--- config.mk ---
export PLATFORM = asap7
export DESIGN_NAME = window3_gen
export DESIGN_NICKNAME = d
export VERILOG_FILES = /design/src/rtl/window3_gen.sv
export SDC_FILE = /design/constraint.sdc
export NUM_CORES = 1
export LEC_CHECK = 0
export BUFFER_PORTS_ARGS = -buffer_cell BUFx2_ASAP7_75t_R
export CAP_MARGIN = 20
export CORE_MARGIN = 3
export CORE_UTILIZATION = 45
export CORNER = BC
export DETAILED_ROUTE_END_ITERATION = 8
export GPL_TIMING_DRIVEN = 0
export HOLD_SLACK_MARGIN = 15.0
export PLACE_DENSITY = 0.72
export SETUP_SLACK_MARGIN = 30.0
export SYNTH_ARGS = -nofsm -noshare
export SYNTH_HDL_FRONTEND = slang
export SYNTH_SLANG_ARGS = --single-unit
export TNS_END_PERCENT = 1
--- constraint.sdc ---
# times in ps, capacitances in fF
create_clock -name clk -period 350 [get_ports clk]
set_input_delay 0 -clock clk [delete_from_list [all_inputs] [get_ports clk]]
set_output_delay 0 -clock clk [all_outputs]
set_load 1 [all_outputs]
--- src/rtl/window3_gen.sv ---
// window3_gen: streaming 3-tap sliding-window generator for Q8.8 feature maps.
// Each channel's FRAME_LEN-sample stream becomes FRAME_LEN windows
// {x[i-1], x[i], x[i+1]}. Both edges are padded, and valid/ready flow control
// is used on the input and the output side.
// Optional feature macro: REFLECT_PAD_EN.
//   - Defined: the edges use reflection padding.
//   - Undefined: the edges use zero padding.
module window3_gen #(
    parameter int DATA_WIDTH = 16,
    parameter int CHANNELS   = 4,
    parameter int FRAME_LEN  = 16,
    localparam int CH_W      = (CHANNELS  > 1) ? $clog2(CHANNELS)  : 1,
    localparam int POS_W     = (FRAME_LEN > 1) ? $clog2(FRAME_LEN) : 1
) (
    input  logic                    clk,
    input  logic                    rst,
    input  logic                    start,
    input  logic [DATA_WIDTH-1:0]   data_in,
    input  logic                    valid_in,
    output logic                    ready_in,
    output logic [3*DATA_WIDTH-1:0] win_out,
    output logic                    valid_out,
    input  logic                    ready_out,
    output logic [CH_W-1:0]         ch_idx,
    output logic [POS_W-1:0]        pos_idx,
    output logic                    busy,
    output logic                    done
);

    typedef enum logic [2:0] {IDLE, FILL, RUN, FLUSH, DRAIN, DONE} state_t;

    localparam logic [POS_W-1:0] LAST_POS = POS_W'(FRAME_LEN - 1);
    localparam logic [CH_W-1:0]  LAST_CH  = CH_W'(CHANNELS - 1);

    state_t                  state, next_state;
    logic [DATA_WIDTH-1:0]   s_prev, s_cur;
    logic [POS_W-1:0]        in_cnt;
    logic [CH_W-1:0]         ch_cnt;
    logic                    slot_free, accept;
    logic                    emit, ch_inc;
    logic [3*DATA_WIDTH-1:0] emit_win;
    logic [POS_W-1:0]        emit_pos;
    logic [DATA_WIDTH-1:0]   left_run, right_flush;

    assign slot_free = !valid_out || ready_out;
    assign accept    = valid_in && ready_in;
    assign busy      = (state == FILL) || (state == RUN) || (state == FLUSH) || (state == DRAIN);
    assign done      = (state == DONE);

    // Edge padding: reflection reuses in-channel neighbours, so no data crosses channels.
`ifdef REFLECT_PAD_EN
    assign left_run    = (in_cnt == POS_W'(1)) ? data_in : s_prev;
    assign right_flush = s_prev;
`else
    assign left_run    = s_prev;
    assign right_flush = '0;
`endif

    // State register.
    always_ff @(posedge clk) begin
        // NOTE: sequential state uses non-blocking assignments so every register samples pre-edge values.
        if (rst) state <= IDLE;
        else     state <= next_state;
    end

    // Next-state, input handshake and emit decode.
    always_comb begin
        // NOTE: every output of this block gets a default first, so no path infers a latch.
        next_state = state;
        ready_in   = 1'b0;
        emit       = 1'b0;
        ch_inc     = 1'b0;
        emit_win   = '0;
        emit_pos   = '0;
        case (state)
            IDLE: if (start) next_state = FILL;
            FILL: begin
                ready_in = 1'b1;
                if (valid_in) next_state = RUN;
            end
            RUN: begin
                ready_in = slot_free;
                if (valid_in && slot_free) begin
                    emit     = 1'b1;
                    emit_win = {left_run, s_cur, data_in};
                    emit_pos = in_cnt - POS_W'(1);
                    if (in_cnt == LAST_POS) next_state = FLUSH;
                end
            end
            FLUSH: begin
                if (slot_free) begin
                    emit     = 1'b1;
                    emit_win = {s_prev, s_cur, right_flush};
                    emit_pos = LAST_POS;
                    if (ch_cnt == LAST_CH) begin
                        next_state = DRAIN;
                    end else begin
                        ch_inc     = 1'b1;
                        next_state = FILL;
                    end
                end
            end
            DRAIN: if (slot_free) next_state = DONE;
            DONE:  next_state = IDLE;
            default: next_state = IDLE;
        endcase
    end

    // Sample history, counters and the registered output window.
    always_ff @(posedge clk) begin
        if (rst) begin
            s_prev    <= '0;
            s_cur     <= '0;
            in_cnt    <= '0;
            ch_cnt    <= '0;
            win_out   <= '0;
            ch_idx    <= '0;
            pos_idx   <= '0;
            valid_out <= 1'b0;
        end else begin
            if (state == IDLE && start) ch_cnt <= '0;
            if (ch_inc) ch_cnt <= ch_cnt + CH_W'(1);

            if (state == FILL && accept) begin
                s_prev <= '0;
                s_cur  <= data_in;
                in_cnt <= POS_W'(1);
            end else if (state == RUN && accept) begin
                s_prev <= s_cur;
                s_cur  <= data_in;
                in_cnt <= in_cnt + POS_W'(1);
            end

            if (emit) begin
                win_out   <= emit_win;
                ch_idx    <= ch_cnt;
                pos_idx   <= emit_pos;
                valid_out <= 1'b1;
            end else if (ready_out) begin
                valid_out <= 1'b0;
            end
        end
    end

endmodule

Word level (Yosys, flattened, before mapping)
Cells that the tools add are included.
{"block": "word_totals", "regBits": 96, "inputBits": 21, "output_inout_bits": 58, "word_cells": 71}
{"block": "op_classes", "add_sub_neg": 3, "eq_ne": 13, "n_mux": 29, "reduce_logical": 16}
{"cell": "2-to-1 mux 48 bit", "count": 2}
{"cell": "one-hot mux 48 bit (2 select lines)", "count": 1}
{"cell": "2-to-1 mux 16 bit", "count": 2}
{"cell": "2-to-1 mux 3 bit", "count": 7}
{"cell": "one-hot mux 3 bit (5 select lines)", "count": 1}
{"cell": "inequality test 2 bit (second input constant)", "count": 6}
{"cell": "2-to-1 mux 1 bit", "count": 9}
{"cell": "2-to-1 mux 4 bit", "count": 2}
{"cell": "one-hot mux 4 bit (2 select lines)", "count": 1}
{"cell": "== test 3 x 2 -> 1 bit (second input constant)", "count": 2}
{"cell": "== test 3 bit (second input constant)", "count": 2}
{"cell": "AND reduction 6 bit", "count": 1}
{"cell": "nonzero test 2 bit", "count": 3}
{"cell": "logical AND 1 bit", "count": 5}
{"cell": "adder 4 x 1 -> 4 bit (second input constant)", "count": 1}
{"cell": "== test 4 bit (second input constant)", "count": 1}
{"cell": "logical OR 1 bit", "count": 4}
{"cell": "2-to-1 mux 2 bit", "count": 2}
{"cell": "one-hot mux 1 bit (2 select lines)", "count": 2}
{"cell": "subtractor 4 x 1 -> 4 bit (second input constant)", "count": 1}
{"cell": "== test 3 x 1 -> 1 bit (second input constant)", "count": 1}
{"cell": "logical NOT 3 bit", "count": 1}
{"cell": "adder 2 x 1 -> 2 bit (second input constant)", "count": 1}
{"cell": "== test 2 bit (second input constant)", "count": 1}
{"cell": "other kinds (2)", "count": 2}

Longest topological paths before layout
Gate-level depths: netlist of run 1.
{"block": "logic_depth", "word_depth": 7, "ltp_mapped": 8, "ltp_nobuf": 5}

Worst setup path before layout of run 1
No wires, ideal clock.
{"block": "synth_timing", "path_kind": "flip-flop to flip-flop", "startpoint": "reg state[2]", "endpoint": "reg in_cnt[3]", "setup_time_ps": 15.0, "arrival_ps": 177.6, "t_required_ps": 335.0, "path_slack_ps": 157.4, "path_stages_with_launch": 8, "n_path_buf": 2, "synth_period_minus_slack_ps": 192.6, "cell_sequence": "DFFHQNx1 BUFx6f INVx1 OR4x1 BUFx2 OR4x1 XOR2x2 AND2x2"}
{"block": "synth_between", "elab_chain_len": 5, "elab_cells_between_ends": 7, "classes_between": "eq/ne (2); mux (1); reduce/logical (4)"}
{"element": "start: declaration", "line": "35", "text": "state_t state, next_state;"}
{"element": "start signal: assignment", "line": "63", "text": "else state <= next_state;"}
{"element": "== test 3 x 2 -> 1 bit / == test 3 x 1 -> 1 bit (equally long branches)", "line": "75, 128, 124"}
{"element": "one-hot mux 1 bit (2 select lines)", "line": "75", "text": "case (state)"}
{"element": "logical AND 1 bit", "line": "46", "text": "assign accept = valid_in && ready_in;"}
{"element": "logical AND 1 bit", "line": "124", "text": "if (state == FILL && accept) begin"}
{"element": "OR reduction 2 bit (no source line)"}
{"element": "end signal: assignment", "line": "131", "text": "in_cnt <= in_cnt + POS_W'(1);"}
{"element": "end: declaration", "line": "37", "text": "logic [POS_W-1:0] in_cnt;"}
Several ways; a longest one is shown, not always the timed one.
A chain may end at the register's enable or synchronous reset.

Worst setup path in the final report of run 1
{"block": "layout_timing", "startpoint": "reg valid_out", "endpoint": "reg s_cur[13]"}
{"block": "layout_between", "elab_chain_len": 6, "elab_cells_between_ends": 8, "classes_between": "mux (2); reduce/logical (6)"}
{"element": "start: declaration", "line": "22", "text": "output logic valid_out,"}
{"element": "start signal: assignment", "line": "119", "text": "valid_out <= 1'b0;"}
{"element": "start signal: assignment", "line": "138", "text": "valid_out <= 1'b1;"}
{"element": "start signal: assignment", "line": "140", "text": "valid_out <= 1'b0;"}
{"element": "logical NOT 1 bit (*)", "line": "45", "text": "assign slot_free = !valid_out || ready_out;"}
{"element": "logical OR 1 bit (*)", "line": "45"}
{"element": "one-hot mux 1 bit (2 select lines) (*)", "line": "75"}
{"element": "logical AND 1 bit (*)", "line": "46"}
{"element": "logical AND 1 bit, on equally long branches", "line": "124, 128"}
{"element": "2-to-1 mux 16 bit / nonzero test 2 bit (equally long branches)"}
{"element": "end signal: assignment", "line": "126", "text": "s_cur <= data_in;"}
{"element": "end signal: assignment", "line": "130", "text": "s_cur <= data_in;"}
{"element": "end: declaration", "line": "36", "text": "logic [DATA_WIDTH-1:0] s_prev, s_cur;"}
Every way passes the cells marked *; elsewhere a longest branch is shown, timed or not.

==> metrics, run 1 <==
max layer used=M5; Most used DFF post-synth=DFFHQNx1; largest net degree at the start of global routing=17; most frequent cell after synthesis=DFFHQNx1; # Post-CTS Setup Buffers=0; remaining antenna violation count=0; residual DRC count=0; Pwr Density=17,000 mW/mm2; top cells by area, synth=DFFHQNx1 (47%), OA211x2 (13%), NAND2x1 (5.7%); # setup viols final=0; Vias/cell=6.37; M4 wire length=approximately 160 um; fmax=4750 MHz; final hold violations=0; Clk network pwr share=0.180; crit share post-route=0.601; Unique masters post-synth=31; Iteration-0 DRC Markers=about 150; Slowest Stage Delay on Critical Path=roughly 50 ps; synthesized area=between 50 and 60 um2; Yosys warnings=1; CP arrival=~250 ps; post-synth top area cell=DFFHQNx1; Yosys reg bits=96; slowest cell on the critical path=DFFHQNx1; share of power burned in registers=0.437; Internal=approximately 900 uW; setup TNS=0 ps; Initial DRT Pass Iterations=4; Reg area=about 28 um2; sequential element share of the synthesized area=0.471; die area=roughly 310 um2; Clock transition at path regs=between 20 and 25 ps; Root Buffer=BUFx4; Setup Skew=2.62 ps; share of cells above drive strength 1=0.530; hpwl dp=approximately 1.0 mm; Initial Utilization=0.469; Ports=a little under 80; global-route wire length before repair=~2.2 mm; peak supply drop=5.00 mV; synthesis-to-finish area growth=28.3%; Max-slew headroom=0.848; total wire length=around 1.4 mm; CTS tree=done; Tmin final=210 ps; Yosys top cell area share=0.471; core area=127 um2; Post-synth ARST share=0; WL/cell=1.98 um; clock buffer depth=2; multi-input logic area=between 20 and 25 um2; worst endpoint required time=around 390 ps; final slew viol count=0; most used cell, CP=BUFx2; Comb pwr share=0.382; CP Max Fanout=10; Worst-Skew Late Latency=just under 50 ps; syn_nets=464; vias post-DR=between 4,000 and 5,000; Cell Chain, Critical Path=OR2x2 -> AND4x2 -> BUFx6f -> BUFx2 -> OR3x1 -> OA211x2 -> BUFx2; vias in the first global route=4,210; # diodes=0; Mean Syn Cell Area=0.134 um2; Site Rows=41; M3 Routed Length=approximately 660 um; most frequent cells after synthesis=DFFHQNx1 (96), INVx1 (77), OA211x2 (66); switch share=0.307; htree depth=3; Crit Path Category=reg2reg; DRT M2 WL=about 530 um; Max-cap violations=0; element type at the critical path start=flip-flop; IO buf count=a little under 80; Buf/Inv on CP=3; layout net count=648; Total GRT Usage=0.0560; TritonCTS buffer count=9; global route overflow=0; placer congestion estimate=between 0.5 and 0.6; NetSw=around 400 uW; status=completed; Crit path max-delay family=simple AND/OR/NAND/NOR gates; Critical Path End Type=flip-flop; RSZ-0062 raised after global routing=no; hold crit path type=in2reg; leakage dissipation=approximately 54 nW; Layout fillers=636; measured slew at the worst slew-check pin=48.6 ps; Post-Route Utilization=0.601; Mapped Cells=~440; die height=17.5 um; Die Width=approximately 17 um; CTS Sinks=between 90 and 100
-- path summary, 6_finish.rpt --
path                  start        end  slack [ps]  cells past startpoint
setup / recovery  valid_out  s_cur[13]         140                      7
hold / removal     valid_in   state[0]          17                      7
setup reg to reg  valid_out  s_cur[13]         140                      7
hold reg to reg   ch_idx[1]  ch_idx[1]          52                      2
-- sequential cells by signal, indices dropped and copies added (netlist names) --
name / cells
win_out: 48
left_run: 16
s_cur: 16
in_cnt: 4
pos_idx: 4
state: 3
ch_cnt: 2
ch_idx: 2
valid_out: 1
-- kinds of logic (layout without fill, tap and decap cells) --
group / after synthesis / count (layout) / share of synthesized area
AND/OR/NAND/NOR: 123 / 123 / 0.188
flip-flops: 96 / 96 / 0.471
XOR/XNOR: 6 / 6 / 0.0162
buffers and inverters: 116 / 305 / 0.119
AO/OA/AOI/OAI: 102 / 102 / 0.205
-- metrics by stage --
| step | instances | power, mW | worst slack (ps) | cell area, um2 | hold slack [ps] |
|---|---|---|---|---|---|
| final | 714 | 1.29 | 140 | 76.2 | 17.2 |
| after global routing | 714 | 1.34 | 134 | 76.2 | 15.7 |
| after CTS | 714 | 1.30 | 142 | 76.2 | 15.0 |
| after detailed placement | 602 | 1.03 | 147 | 67.4 | 23.7 |
| after global placement | 602 | 1.03 | 148 | 67.4 | 23.7 |
| after floorplan | 443 | 0.937 | 157 | 59.4 | 11.1 |
-- per-layer routing --
metal | vias up | track usage
M3 | 262 | 0.110
M1 | 1838 | -
M4 | 56 | 0.0236
M6 | 0 | 0
M7 | - | 0
M2 | 2394 | 0.115
M5 | 0 | 0.0237
-- power groups by stage --
stage / combinational [mW] / sequential [mW] / clock [mW]
after floorplan: 0.354 / 0.583 / 0
after global placement: 0.444 / 0.584 / 0
after detailed placement: 0.447 / 0.585 / 0
after CTS: 0.496 / 0.567 / 0.235
after global routing: 0.521 / 0.570 / 0.245
final: 0.495 / 0.566 / 0.233
-- timing repair --
| item | 4_1_cts | 5_1_grt |
|---|---|---|
| hold endpoints to repair | 54 | 0 |
| resized for setup | 0 | 0 |
| hold buffers | 96 | 0 |
-- placed cells by master, fill, tap and decap left out, drive strengths merged --
master,Yosys,layout
NAND2,39,39
BUF,37,221
OA21,6,6
OAI21,5,5
XOR2,3,3
INV,79,83
AO22,17,17
AND2,22,22
OR3,36,36
AND3,8,8
OA211,66,66
XNOR2,3,3
OR2,3,3
AO21,2,2
OR5,1,1
NOR2,7,7
AND4,3,3
OR4,4,4
AOI211,2,2
CKINVDC,0,1
AO221,3,3
DFFHQN,96,96
AOI21,1,1
-- final cells by class --
| cell class | count | share of cell area |
|---|---|---|
| Tap cell | 82 | 0.0314 |
| Inverter | 79 | 0.0459 |
| Sequential cell | 96 | 0.367 |
| Buffer | 37 | 0.0471 |
| Clock inverter | 5 | 0.00899 |
| Timing Repair Buffer | 173 | 0.165 |
| Multi-Input combinational cell | 231 | 0.319 |
| Clock buffer | 11 | 0.0145 |
-- worst min-delay path, delay by kind of cell --
kind / cells / cell delay (ps)
AND/OR/NAND/NOR: 1 / 12
buffers and inverters: 3 / 38
AO/OA/AOI/OAI: 3 / 28
Note: power is estimated with default switching activity, not from simulation.
==> inputs of run 2 (changes only) <==
--- a/config.mk
+++ b/config.mk
@@ -13,7 +13,7 @@
 export DETAILED_ROUTE_END_ITERATION = 8
 export GPL_TIMING_DRIVEN = 0
 export HOLD_SLACK_MARGIN = 15.0
-export PLACE_DENSITY = 0.72
+export PLACE_DENSITY = 0.74
 export SETUP_SLACK_MARGIN = 30.0
 export SYNTH_ARGS = -nofsm -noshare
 export SYNTH_HDL_FRONTEND = slang
==> constraint.sdc (replaced) <==
# times in ps, capacitances in fF
create_clock -name clk -period 183 [get_ports clk]
set_input_delay 0 -clock clk [delete_from_list [all_inputs] [get_ports clk]]
set_output_delay 0 -clock clk [all_outputs]
set_load 1 [all_outputs]
==> metrics, run 2 (synthesis results as in run 1) <==
Setup Skew=3.98 ps; final hold violations=0; Post-Route Utilization=0.618; largest net degree at the start of global routing=17; Tmin final=approximately 190 ps; hold crit path type=in2reg; Iteration-0 DRC Markers=124; remaining antenna violation count=0; multi-input logic area=24.7 um2; fin area=approximately 78 um2; Crit path max-delay family=simple AND/OR/NAND/NOR gates; status=finished, violations left; area post-placement=~67 um2; Buf/Inv on CP=2; peak supply drop=~10 mV; final slew viol count=0; element type at the critical path start=flip-flop; Fin Hold WS=approximately 16 ps; die area=306 um2; htree depth=3; clock buffer depth=2; placer congestion estimate=about 0.56; CTS Sinks=96; # setup viols final=around 70; Pwr Density=about 33,000 mW/mm2; worst endpoint required time=232 ps; slowest cell on the critical path=DFFHQNx1; commonest non-fill, non-tap cell in the layout=BUFx2; Max-slew headroom=0.853; Vias/cell=around 6.5; IO buf count=a little under 80; layout net count=approximately 640; M3 Routed Length=between 600 and 700 um; Biggest register=win_out; CP Max Fanout=10; synthesis-to-finish area growth=31.7%; core area=127 um2; M4 wire length=roughly 190 um; total power=between 2 and 3 mW; most frequent cells in the layout=BUFx2 (170), DFFHQNx1 (96), INVx1 (76); Worst-Skew Late Latency=between 50 and 60 ps; leakage dissipation=approximately 57 nW; Site Rows=41; Reg area=between 20 and 30 um2; CTS tree=done; RSZ-0062 raised after global routing=yes; WL/cell=between 2 and 2.5 um; Clock transition at path regs=22 ps; max FFs per register=48; Cell Chain, Critical Path=BUFx6f -> AND2x4 -> AND4x2 -> NOR2x2 -> BUFx3 -> AO22x1 -> AND2x2; fin cells=around 710; share of cells above drive strength 1=0.534; vias post-DR=between 4,000 and 5,000; total wire length=between 1 and 1.5 mm; setup ws final=-9.84 ps; Critical Path End Type=flip-flop; Initial Utilization=0.469; fmax=just over 5000 MHz; CP arrival=242 ps; TritonCTS buffer count=9; Total GRT Usage=0.0562; Layout fillers=between 500 and 600; Root Buffer=BUFx4; DRT M2 WL=541 um; hpwl dp=roughly 1.0 mm; Crit Path Category=reg2reg; Slowest Stage Delay on Critical Path=42 ps; residual DRC count=0; die height=~17 um; Initial DRT Pass Iterations=3; measured slew at the worst slew-check pin=around 47 ps; global route overflow=0; global-route wire length before repair=roughly 2.2 mm; Die Width=between 15 and 20 um; failing checks=setup timing; Ports=79; Max-cap violations=0; crit share post-route=1.05; vias in the first global route=between 4,000 and 5,000; # diodes=0; placed cells=602
[run 2: cell types whose count changed in the layout (fill, tap and decap cells not counted), sizes merged]
cell     change
BUF          -4
CKINVDC      +1
INV          -3
[run 2: worst paths after layout]
| path | start | end | slack, ps | cells after the start |
|---|---|---|---|---|
| hold reg to reg | pos_idx[1] | pos_idx[1] | 52 | 2 |
| setup reg to reg | state[0] | win_out[14] | -10 | 7 |
| setup / recovery | state[0] | win_out[14] | -10 | 7 |
| hold / removal | valid_in | state[1] | 16 | 6 |
[run 2: worst register-to-register path, delay by kind of cell, from the launching register on]
| kind | cells | stage delay [ps] |
|---|---|---|
| flops | 1 | 42 |
| compound gates | 1 | 22 |
| buf+inv | 2 | 42 |
| simple gates | 4 | 87 |
[run 2: where the power goes]
| group | internal [mW] | total [mW] | switching (mW) |
|---|---|---|---|
| clock | 0.284 | 0.566 | 0.282 |
| sequential | 1.04 | 1.08 | 0.0474 |
| combinational | 0.541 | 0.974 | 0.433 |
[run 2: area by class of cell]
| type | count | area share |
|---|---|---|
| flip-flops and latches | 96 | 0.358 |
| multi-input cells | 231 | 0.315 |
| well taps | 82 | 0.0305 |
| plain buffers | 37 | 0.0570 |
| repair buffers | 167 | 0.161 |
| clock inverters | 3 | 0.00913 |
| clock buffers | 13 | 0.0242 |
| inverters | 79 | 0.0453 |
[run 2: routing by layer]
| layer | vias to the layer above | part of all wire | GRT usage |
|---|---|---|---|
| M1 | 1826 | - | - |
| M2 | 2448 | 0.37 | 0.114 |
| M3 | 274 | 0.46 | 0.107 |
| M4 | 51 | 0.13 | 0.0333 |
| M5 | 2 | 0.039 | 0.0206 |
| M6 | 0 | 0 | 0 |
| M7 | - | 0 | 0 |
[run 2: timing repair]
| action | CTS | global route |
|---|---|---|
| gates cloned | 3 | 0 |
| pin swaps | 7 | 13 |
| hold buffers | 78 | 0 |
| hold endpoints to repair | 54 | 0 |
| setup buffers | 7 | 2 |
| gates resized for setup | 33 | 7 |
| setup endpoints to repair | 96 | 98 |
[run 2: stage by stage]
stage                     TNS (ps)  worst slack (ps)
after floorplan              -63.0             -2.30
after global placement        -868             -15.8
after detailed placement      -903             -17.2
after CTS                     -159             -6.27
after global routing          -498             -12.4
final                         -338             -9.84
==> inputs of run 3 (changes only) <==
--- a/config.mk
+++ b/config.mk
@@ -5,7 +5,7 @@
 export SDC_FILE = /design/constraint.sdc
 export NUM_CORES = 1
 export LEC_CHECK = 0
-export BUFFER_PORTS_ARGS = -buffer_cell BUFx2_ASAP7_75t_R
+export BUFFER_PORTS_ARGS = -buffer_cell BUFx3_ASAP7_75t_R
 export CAP_MARGIN = 20
 export CORE_MARGIN = 3
 export CORE_UTILIZATION = 45
@@ -13,6 +13,7 @@
 export DETAILED_ROUTE_END_ITERATION = 8
 export GPL_TIMING_DRIVEN = 0
 export HOLD_SLACK_MARGIN = 15.0
+export MAX_ROUTING_LAYER = M5
 export PLACE_DENSITY = 0.74
 export SETUP_SLACK_MARGIN = 30.0
 export SYNTH_ARGS = -nofsm -noshare
==> metrics, run 3 (synthesis results as in run 1) <==
status=finished, violations left; failing checks=setup timing; peak supply drop=roughly 9.0 mV; vias post-DR=about 4,600; CTS tree=done; measured slew at the worst slew-check pin=roughly 45 ps; Site Rows=around 40; vias in the first global route=4,269; final hold violations=0; htree depth=3; Comb pwr share=0.405; Clk network pwr share=0.178; Pwr Density=approximately 32,000 mW/mm2; Total GRT Usage=0.0743; worst endpoint required time=224 ps; hpwl dp=1.04 mm; commonest non-fill, non-tap cell in the layout=BUFx2; Root Buffer=BUFx4; largest net degree at the start of global routing=16; Clock transition at path regs=21 ps; Initial Utilization=0.469; NetSw=around 780 uW; core area=127 um2; placed cells=roughly 600; CP Max Fanout=10; Slowest Stage Delay on Critical Path=roughly 40 ps; clock buffer depth=2; remaining antenna violation count=0; IO buf count=77; hold crit path type=in2reg; leakage dissipation=61.9 nW; die height=approximately 17 um; Buf/Inv on CP=4; slowest cell on the critical path=DFFHQNx1; Worst-Skew Late Latency=between 40 and 50 ps; Internal=roughly 1.8 mW; TritonCTS buffer count=9; most used cell, CP=BUFx6f; residual DRC count=0; Biggest register=win_out; switch share=0.298; global route overflow=0; Crit Path Category=reg2reg; CP arrival=roughly 230 ps; final slew viol count=0; layout net count=around 650; Max-cap violations=0; share of power burned in registers=0.417; RSZ-0062 raised after global routing=yes; # diodes=0; element type at the critical path start=flip-flop; Critical Path End Type=flip-flop; placer congestion estimate=just over 0.6; share of cells above drive strength 1=0.560; Cell Chain, Critical Path=BUFx6f -> AND2x4 -> AND4x2 -> BUFx6f -> BUFx12f -> BUFx6f -> OR3x1 -> OA211x2; most frequent cells in the layout=BUFx2 (97), DFFHQNx1 (96), BUFx3 (88); crit share post-route=1.03; total wire length=roughly 1.5 mm; Fin Hold WS=around 18 ps; CTS Sinks=96; synthesis-to-finish area growth=35.1%; WL/cell=around 2.0 um; setup ws final=-5.75 ps; Vias/cell=about 6.4; fin cells=about 710; global-route wire length before repair=~2.2 mm; fmax=between 5000 and 6000 MHz; Max-slew headroom=0.858; die area=306 um2; # setup viols final=between 50 and 60; Crit path max-delay family=buffers and inverters; Iteration-0 DRC Markers=approximately 110; Initial DRT Pass Iterations=4; Die Width=around 17 um; Ports=79; Tmin final=about 190 ps; max FFs per register=48; Setup Skew=3.30 ps
[run 3: power by group through the flow]
stage	Clock (mW)	Sequential, mW	Combinational [mW]
4_1_cts	0.465	1.09	1.03
2_1_floorplan	0	1.11	0.678
3_5_place_dp	0	1.12	0.890
5_1_grt	0.485	1.09	1.10
3_3_place_gp	0	1.12	0.884
6_report	0.464	1.09	1.05
[run 3: metal layers]
metal / wire length [um] / part of all wire / track usage / up-vias
M1: - / - / - / 1838
M2: 535 / 0.37 / 0.115 / 2428
M3: 701 / 0.48 / 0.114 / 250
M4: 187 / 0.13 / 0.0351 / 52
M5: 34 / 0.023 / 0.0140 / 0
M6: 0 / 0 / - / 0
M7: 0 / 0 / - / -
[run 3: worst register-to-register path, delay by kind of cell (launching register included)]
family | cells | stage delay (ps)
flip-flops | 1 | 41
AO/OA/AOI/OAI | 1 | 19
buffers and inverters | 4 | 65
AND/OR/NAND/NOR | 3 | 57
[run 3: timing repair]
action | 4_1_cts | 5_1_grt
setup buffers | 13 | 1
pin swaps | 27 | 20
hold endpoints to repair | 57 | 0
endpoints found under the setup margin | 96 | 98
hold buffers | 79 | 0
gates cloned | 3 | 0
resized for setup | 50 | 13
[run 3: path summary, 6_finish.rpt]
check	start	endpoint	slack, ps	cells after the start
worst min register to register	pos_idx[2]	pos_idx[2]	51	2
worst max-delay path	state[2]	s_cur[14]	-6	8
worst min-delay path	data_in[7]	s_cur[7]	18	6
worst max register to register	state[2]	s_cur[14]	-6	8
[run 3: through the flow]
step / area [um2] / setup slack, ps / utilization / total power [mW] / TNS [ps]
after floorplan: 59.5 / -2.30 / - / 1.79 / -63.0
after global placement: 68.6 / -15.5 / 0.541 / 2.00 / -873
after detailed placement: 68.6 / -17.1 / 0.541 / 2.01 / -910
after CTS: 79.7 / -3.61 / 0.629 / 2.58 / -108
after global routing: 80.3 / -9.03 / 0.634 / 2.68 / -384
final: 80.3 / -5.75 / 0.634 / 2.60 / -193
[run 3: area by class of cell]
| type | instances | area [um2] |
|---|---|---|
| Clock buffer | 13 | 1.37 |
| Timing Repair Buffer | 173 | 14.5 |
| Multi-Input combinational cell | 231 | 25.2 |
| Tap cell | 82 | 2.39 |
| Sequential cell | 96 | 28.0 |
| Clock inverter | 3 | 0.306 |
| Fill cell | 605 | 46.4 |
| Buffer | 37 | 5.00 |
| Inverter | 79 | 3.56 |
